===== src/rtl/serial_digit_adder_pkg.sv =====
// Shared definitions for the serial digit adder: FSM encoding and the
// counter-width helper used to size the digit counter.
package serial_digit_adder_pkg;

    // FSM encoding kept as plain constants so older blocks can reuse it.
    localparam logic [0:0] ST_IDLE = 1'b0;
    localparam logic [0:0] ST_RUN  = 1'b1;

    // Ceiling log2 with a floor of 1 so a single-digit build still gets
    // a legal one-bit counter.
    function automatic int cnt_width(input int n);
        int w;
        w = 1;
        while ((1 << w) < n) w++;
        return w;
    endfunction

endpackage


===== src/rtl/serial_digit_adder_digit.sv =====
// Combinational DIGIT-bit adder slice reused on every RUN cycle.
module digit_adder
    import serial_digit_adder_pkg::*;
#(
    parameter int DIGIT = 2
) (
    input  logic [DIGIT-1:0] x,
    input  logic [DIGIT-1:0] y,
    input  logic             ci,
    output logic [DIGIT-1:0] s,
    output logic             co
);

    logic [DIGIT:0] total;

    // One extra bit on the sum captures the digit carry-out.
    assign total   = {1'b0, x} + {1'b0, y} + {{DIGIT{1'b0}}, ci};
    assign {co, s} = total;

endmodule


===== src/rtl/serial_digit_adder.sv =====
// Multi-cycle adder/subtractor: WIDTH-bit operands are processed DIGIT bits
// per clock, least significant digit first, with the carry held in a flop
// between digits.
//
// Handshake: start is sampled only on an edge where busy=0; that edge captures
// a, b, sub and cin and raises busy. busy stays high for NDIG cycles; on the
// edge that finishes the last digit busy drops and done pulses for exactly one
// cycle while sum/cout/ovf take their new values. start seen while busy=1 is
// dropped, and a start held during the done cycle is accepted immediately.
module serial_digit_adder
    import serial_digit_adder_pkg::*;
#(
    parameter int WIDTH = 8,
    parameter int DIGIT = 2
) (
    input  logic             clk,
    input  logic             rst_n,
    input  logic             start,
    input  logic             sub,
    input  logic             cin,
    input  logic [WIDTH-1:0] a,
    input  logic [WIDTH-1:0] b,
    output logic [WIDTH-1:0] sum,
    output logic             cout,
    output logic             ovf,
    output logic             busy,
    output logic             done,
    output logic [0:0]       state_dbg
);

    localparam int            NDIG = WIDTH / DIGIT;
    localparam int            CW   = cnt_width(NDIG);
    localparam logic [CW-1:0] LAST = CW'(NDIG - 1);

    logic [0:0]       state;
    logic [CW-1:0]    cnt;
    logic [WIDTH-1:0] a_sr;
    logic [WIDTH-1:0] b_sr;
    logic [WIDTH-1:0] res_sr;
    logic             c;
    logic             a_msb;
    logic             b_msb;

    logic [DIGIT-1:0] d_s;
    logic             d_co;
    logic [WIDTH-1:0] res_next;
    logic             ovf_next;

    digit_adder #(.DIGIT(DIGIT)) u_digit (
        .x  (a_sr[DIGIT-1:0]),
        .y  (b_sr[DIGIT-1:0]),
        .ci (c),
        .s  (d_s),
        .co (d_co)
    );

    // New digit enters the result register from the MSB end; after NDIG
    // shifts the first digit has reached bit 0.
    assign res_next = (res_sr >> DIGIT) | (WIDTH'(d_s) << (WIDTH - DIGIT));

    // Signed overflow: operands agree in sign but the result does not.
    assign ovf_next = (a_msb == b_msb) && (res_next[WIDTH-1] != a_msb);

    assign busy      = (state == ST_RUN);
    assign state_dbg = state;

    // FSM, operand shift registers, digit counter and result registers.
    always_ff @(posedge clk or negedge rst_n) begin
        if (!rst_n) begin
            state  <= ST_IDLE;
            cnt    <= '0;
            a_sr   <= '0;
            b_sr   <= '0;
            res_sr <= '0;
            c      <= 1'b0;
            a_msb  <= 1'b0;
            b_msb  <= 1'b0;
            sum    <= '0;
            cout   <= 1'b0;
            ovf    <= 1'b0;
            done   <= 1'b0;
        end else begin
            done <= 1'b0;
            case (state)
                ST_IDLE: begin
                    if (start) begin
                        // Subtraction is A + ~B + 1; cin is ignored then.
                        a_sr  <= a;
                        b_sr  <= sub ? ~b : b;
                        c     <= sub ? 1'b1 : cin;
                        a_msb <= a[WIDTH-1];
                        b_msb <= sub ? ~b[WIDTH-1] : b[WIDTH-1];
                        cnt   <= '0;
                        state <= ST_RUN;
                    end
                end
                ST_RUN: begin
                    a_sr   <= a_sr >> DIGIT;
                    b_sr   <= b_sr >> DIGIT;
                    res_sr <= res_next;
                    c      <= d_co;
                    if (cnt == LAST) begin
                        sum   <= res_next;
                        cout  <= d_co;
                        ovf   <= ovf_next;
                        done  <= 1'b1;
                        cnt   <= '0;
                        state <= ST_IDLE;
                    end else begin
                        cnt <= cnt + CW'(1);
                    end
                end
                default: state <= ST_IDLE;
            endcase
        end
    end

endmodule


===== config.mk =====
export PLATFORM = asap7
export DESIGN_NAME = serial_digit_adder
export DESIGN_NICKNAME = d
export VERILOG_FILES = /design/src/rtl/serial_digit_adder_pkg.sv /design/src/rtl/serial_digit_adder_digit.sv /design/src/rtl/serial_digit_adder.sv
export SDC_FILE = /design/constraint.sdc
export NUM_CORES = 1
export LEC_CHECK = 0
export ABC_AREA = 1
export ABC_CLOCK_PERIOD_IN_PS = 420
export BUFFER_PORTS_ARGS = -buffer_cell BUFx2_ASAP7_75t_R
export CORE_ASPECT_RATIO = 1.25
export CORE_MARGIN = 1.2
export CORE_UTILIZATION = 36
export CORNER = TC
export DETAILED_ROUTE_END_ITERATION = 8
export SYNTH_ARGS = -nofsm -noshare
export SYNTH_HDL_FRONTEND = slang
export SYNTH_SLANG_ARGS = --single-unit

===== constraint.sdc =====
# times in ps, capacitances in fF
create_clock -name clk -period 420 [get_ports clk]
set_input_delay 21 -clock clk [delete_from_list [all_inputs] [get_ports clk]]
set_output_delay 21 -clock clk [all_outputs]
set_load 2 [all_outputs]

== Word-level counts from Yosys, hierarchy flattened ==
Index checks and enable logic that the tools add are counted.
Widths: inputs -> output; s select.

* $add $sub $neg: 3
* Equality and inequality tests: 4
* Multiplexer cells: 17
* Bitwise logic cells: 4
* Reductions and logical operators: 3

{| class="wikitable"
|+ Operator list
! kind !! number
|-
| $pmux 8 s2 || 2
|-
| $mux 8 || 3
|-
| $not 8->8 || 1
|-
| $or 6x8->8 || 1
|-
| $mux 1 || 7
|-
| $mux 2 || 2
|-
| $pmux 1 s2 || 2
|-
| $pmux 2 s2 || 1
|-
| $reduce_and 2->1 || 2
|-
| $add 2x2->3 || 1
|-
| $add 3x1->3 || 1
|-
| $add 2x1->2 const B || 1
|-
| $eq 2x2->1 const B || 1
|-
| $ne 2x2->1 const B || 1
|-
| $not 1->1 || 2
|-
| $eq 1x1->1 || 1
|-
| $logic_and 1x1->1 || 1
|-
| $ne 1x1->1 || 1
|}

* Register bits: 41
* Input bits: 21
* Output and inout port bits: 13
* Word-level logic and storage cells: 43

== Depth between registers and ports, before layout ==
* Depth after elaboration: 5
* Mapped depth: 7
* Depth with buffers taken out: 7

== Hierarchy ==
A second synthesis with hierarchy kept.

* Cells, all modules: 198
* Area, all modules: 30.385 um^2

{| class="wikitable"
|+ By module, submodules not included
! module !! instances !! cells each !! area an instance (um^2) !! sequential area each (um^2)
|-
| serial_digit_adder || 1 || 192 || 29.685 || 14.784
|-
| digit_adder || 1 || 6 || 0.700 || 0.000
|}

== Worst setup path after synthesis ==
OpenSTA, ideal clock, no wires.

* Path type: register to register
* From: register a_sr[0]
* To: register ovf
* Setup time: 27.2 ps
* Arrival: 264.7 ps
* Data required time: 392.8 ps
* Setup slack: 128.1 ps
* Stages on the path, launching flop included: 8
* Path buffers: 0
* Clock period less this slack: 291.9 ps
* Path through: DFFASRHQNx1 -> INVx1 -> FAx1 -> INVx1 -> FAx1 -> OAI21x1 -> NAND2x1 -> OAI21x1

* Longest elaborated chain between the ends: 5

{| class="wikitable"
|+ Ends and longest elaborated chain
! element !! line !! RTL
|-
| from (decl) || serial_digit_adder.sv:37 || <nowiki>logic [WIDTH-1:0] a_sr;</nowiki>
|-
| from (signal assigned) || serial_digit_adder.sv:98 || <nowiki>a_sr <= a_sr >> DIGIT;</nowiki>
|-
| $add 2x2->3 || serial_digit_adder_digit.sv:17 || <nowiki>assign total = {1'b0, x} + {1'b0, y} + {{DIGIT{1'b0}}, ci};</nowiki>
|-
| $add 3x1->3 || serial_digit_adder_digit.sv:17 ||
|-
| $or 6x8->8 || serial_digit_adder.sv:59 || <nowiki>assign res_next = (res_sr >> DIGIT) | (WIDTH'(d_s) << (WIDTH - DIGIT));</nowiki>
|-
| $ne 1x1->1 || serial_digit_adder.sv:62 || <nowiki>assign ovf_next = (a_msb == b_msb) && (res_next[WIDTH-1] != a_msb);</nowiki>
|-
| $logic_and 1x1->1 || serial_digit_adder.sv:62 ||
|-
| to (signal assigned) || serial_digit_adder.sv:105 || <nowiki>ovf <= ovf_next;</nowiki>
|-
| to (decl) || serial_digit_adder.sv:25 || <nowiki>output logic ovf,</nowiki>
|}

Every way passes these cells.
A chain may end at the register's enable or synchronous reset.

== Final worst setup path ==
Ends and elaborated chain as after synthesis.

==> results.json <==
{
  "initial_core_util_pct": 37.03,
  "leakagePower_uw": 0.02310,
  "post-route-util_pct": 46.18,
  "p_sw_uw": 204.6,
  "vias_per_cell": 4.997,
  "crit_arrival_ps": 301,
  "avgSynthCellArea_sq_um": 0.1552,
  "grt_overflow_total": 0,
  "wl_per_cell_microns": 1.288,
  "vias": 1819,
  "final_net_count": 313,
  "clkPwrFrac_pct": 10.8,
  "htree_levels": 2,
  "wl_microns": 469,
  "core_sq_um": 80.92,
  "r2r-start": "a_sr[0]",
  "root_buffer": "BUFx2",
  "die_w_microns": 10.56,
  "m3_length_microns": 238,
  "min_period_over_period_pct": 63.42,
  "mostFrequentLayoutCell": "BUFx2",
  "cp_max_fo": 4,
  "final_cell_mix": "BUFx2 (65), DFFASRHQNx1 (39), TIEHIx1 (39)",
  "dieHeight_microns": 12.60,
  "switching_share_pct": 43.63,
  "hold_depth": 4,
  "numCtsBuffers": 5,
  "grt_max_degree": 40,
  "tightest_slew_ps": 179.1,
  "yosysUniqueCellTypes": 28,
  "finalMaxSlewViolations": 0,
  "cts_tree": "done",
  "p_seq_share_pct": 41.0,
  "dp.cells": 331,
  "ys_ff_latch": 39,
  "clk_path_buf_depth": 2,
  "dr_wl_m4_microns": 29,
  "p_int_uw": 264.3,
  "synth-seq-area-share_pct": 49.34,
  "p_per_area_nw_per_um2": 12550,
  "stdcell_count": 364,
  "insertion_delay_ps": 54,
  "max_freq_ghz": 3.754,
  "antenna_cells": 0,
  "clock_skew_ps": 6.636,
  "syn_inst": 193,
  "clk_pin_slew_worst_paths_ps": 37,
  "yosysWarningCount": 1,
  "worstHoldStart": "b[5]",
  "grt_usage_pct": 4.845,
  "core.rowCount": 37,
  "holdCritPathClass": "input pin to register",
  "grt_pass1_vias": 1862,
  "status": "completed",
  "areaGrowthSynthToFinish_pct": 24.72,
  "min_delay_worst_endpoint": "b_sr[5]",
  "critPathLaunchType": "register",
  "top_layer": "M5",
  "rr_worst_depth": 8,
  "port_buffers": 33,
  "drc_errors": 0,
  "endpoint_kind": "register",
  "grt_pass1_wl_microns": 842,
  "finalSetupViolCount": 0,
  "fin_area_sq_um": 37.37,
  "comb_power_share_pct": 48.2,
  "fin_setup_tns_ps": 0,
  "relSlewSlack_pct": 44.04,
  "clock_sinks": 39,
  "irDropWorstVdd_mv": 2.187,
  "critical_path_class": "register to register",
  "placed_cell_area_sq_um": 34.96,
  "postCtsSetupRepairBufs": 0,
  "routabilityCongestion": 0.5269,
  "rsz0062_at_grt": "no",
  "reg2reg_slack_ps": 154,
  "die_area_sq_um": 133.0,
  "hpwlAfterDp_microns": 343.8,
  "r2r_end": "ovf",
  "drt_first_pass_iters": 2,
  "hold_viol": 0,
  "drive_gt1_share_pct": 30.69,
  "drv_cap": 0,
  "cp.required_ps": 455,
  "drtIter0Drc": 50,
  "syn-cell-area_sq_um": 29.96,
  "fillers": 438,
  "io_pins": 34,
  "m2_length_microns": 186,
  "min_period_ps": 266.4,
  "antenna_left": 0
}
## layer usage
layer  GRT usage [%]  vias up
M7                 0        -
M6                 0        0
M5             1.554        0
M4             1.855       14
M3             9.849       59
M2             10.40     1008
M1                 -      738
## synthesized netlist by cell type, drive strengths merged
cell type / number / area, sq um
BUF: 10 / 1.487
NAND2: 12 / 1.108
DFFASRHQN: 39 / 14.78
FA: 2 / 0.4082
OR2: 1 / 0.08748
XOR2: 1 / 0.1604
OR3: 1 / 0.08748
XNOR2: 7 / 1.123
NOR2: 24 / 2.333
AO22: 1 / 0.1458
NOR3: 1 / 0.2916
TIEHI: 1 / 0.04374
AND2: 2 / 0.2333
AOI21: 14 / 1.633
INV: 37 / 1.691
AND3: 1 / 0.08748
AO21: 11 / 0.9623
OAI21: 27 / 3.149
OAI22: 1 / 0.1458
## state kept, by name, summed over array words and instances (netlist names)
| signal | flops |
|---|---|
| ovf | 1 |
| cnt | 2 |
| a_sr | 8 |
| a_msb | 1 |
| b_msb | 1 |
| done | 1 |
| b_sr | 8 |
| sum | 8 |
| busy | 1 |
| res_sr | 6 |
| cout | 1 |
| c | 1 |
## critical path, stage by stage, from the launching register on
cell and delay [ps]:
DFFASRHQNx1 61, INVx1 19, FAx1 27, INVx1 17, FAx1 53, BUFx3 28
OAI21x1 16, NAND2x1 12, OAI21x1 15
## metrics by stage
| step | hold WS, ps | setup slack, ps | power [uW] |
|---|---|---|---|
| final | 4.296 | 153.6 | 469.0 |
| after global routing | 1.887 | 143.2 | 493.1 |
| after CTS | 4.400 | 154.6 | 474.1 |
| after detailed placement | 44.20 | 158.5 | 422.0 |
| after global placement | 44.62 | 165.3 | 417.6 |
| after floorplan | -0.1627 | 128.1 | 397.9 |
## kinds of logic (layout without fill, tap and decap cells)
group,after synthesis,after routing,share of synthesized area [%]
compound gates,54,54,20.15
other cells,1,39,0.1460
fa+ha+maj,2,2,1.363
simple gates,42,42,14.11
xor+xnor,8,8,4.282
flops,39,39,49.34
buf+inv,47,106,10.61
## how the worst max path moves through the flow
stage	to	slack [ps]	start
final	ovf	154	a_sr[0]
after CTS	ovf	155	a_sr[0]
after detailed placement	ovf	159	a_sr[0]
after global placement	ovf	165	a_sr[0]
after global routing	ovf	143	c
after floorplan	ovf	128	a_sr[0]
## final cells by class
| type | count | area [sq um] | share of cell area (%) |
|---|---|---|---|
| tie cells | 39 | 1.706 | 4.565 |
| clock inverters | 1 | 0.07290 | 0.1951 |
| clock buffers | 6 | 0.4374 | 1.171 |
| flip-flops and latches | 39 | 14.78 | 39.56 |
| multi-input cells | 106 | 11.96 | 31.99 |
| well taps | 74 | 2.158 | 5.774 |
| inverters | 37 | 1.691 | 4.526 |
| repair buffers | 62 | 4.564 | 12.21 |
## power groups by stage
| stage | logic [uW] | registers (uW) | clock network [uW] |
|---|---|---|---|
| final | 226 | 192 | 50.4 |
| after global routing | 242 | 196 | 54.6 |
| after CTS | 230 | 193 | 51.3 |
| after detailed placement | 225 | 197 | 0 |
| after global placement | 221 | 196 | 0 |
| after floorplan | 205 | 193 | 0 |
## repair_timing
action	CTS	global route
gates resized for setup	0	0
endpoints found under the hold margin	33	0
hold buffers	26	0
setup endpoints to repair	0	0
No activity file was read; power rests on OpenSTA's default activity.
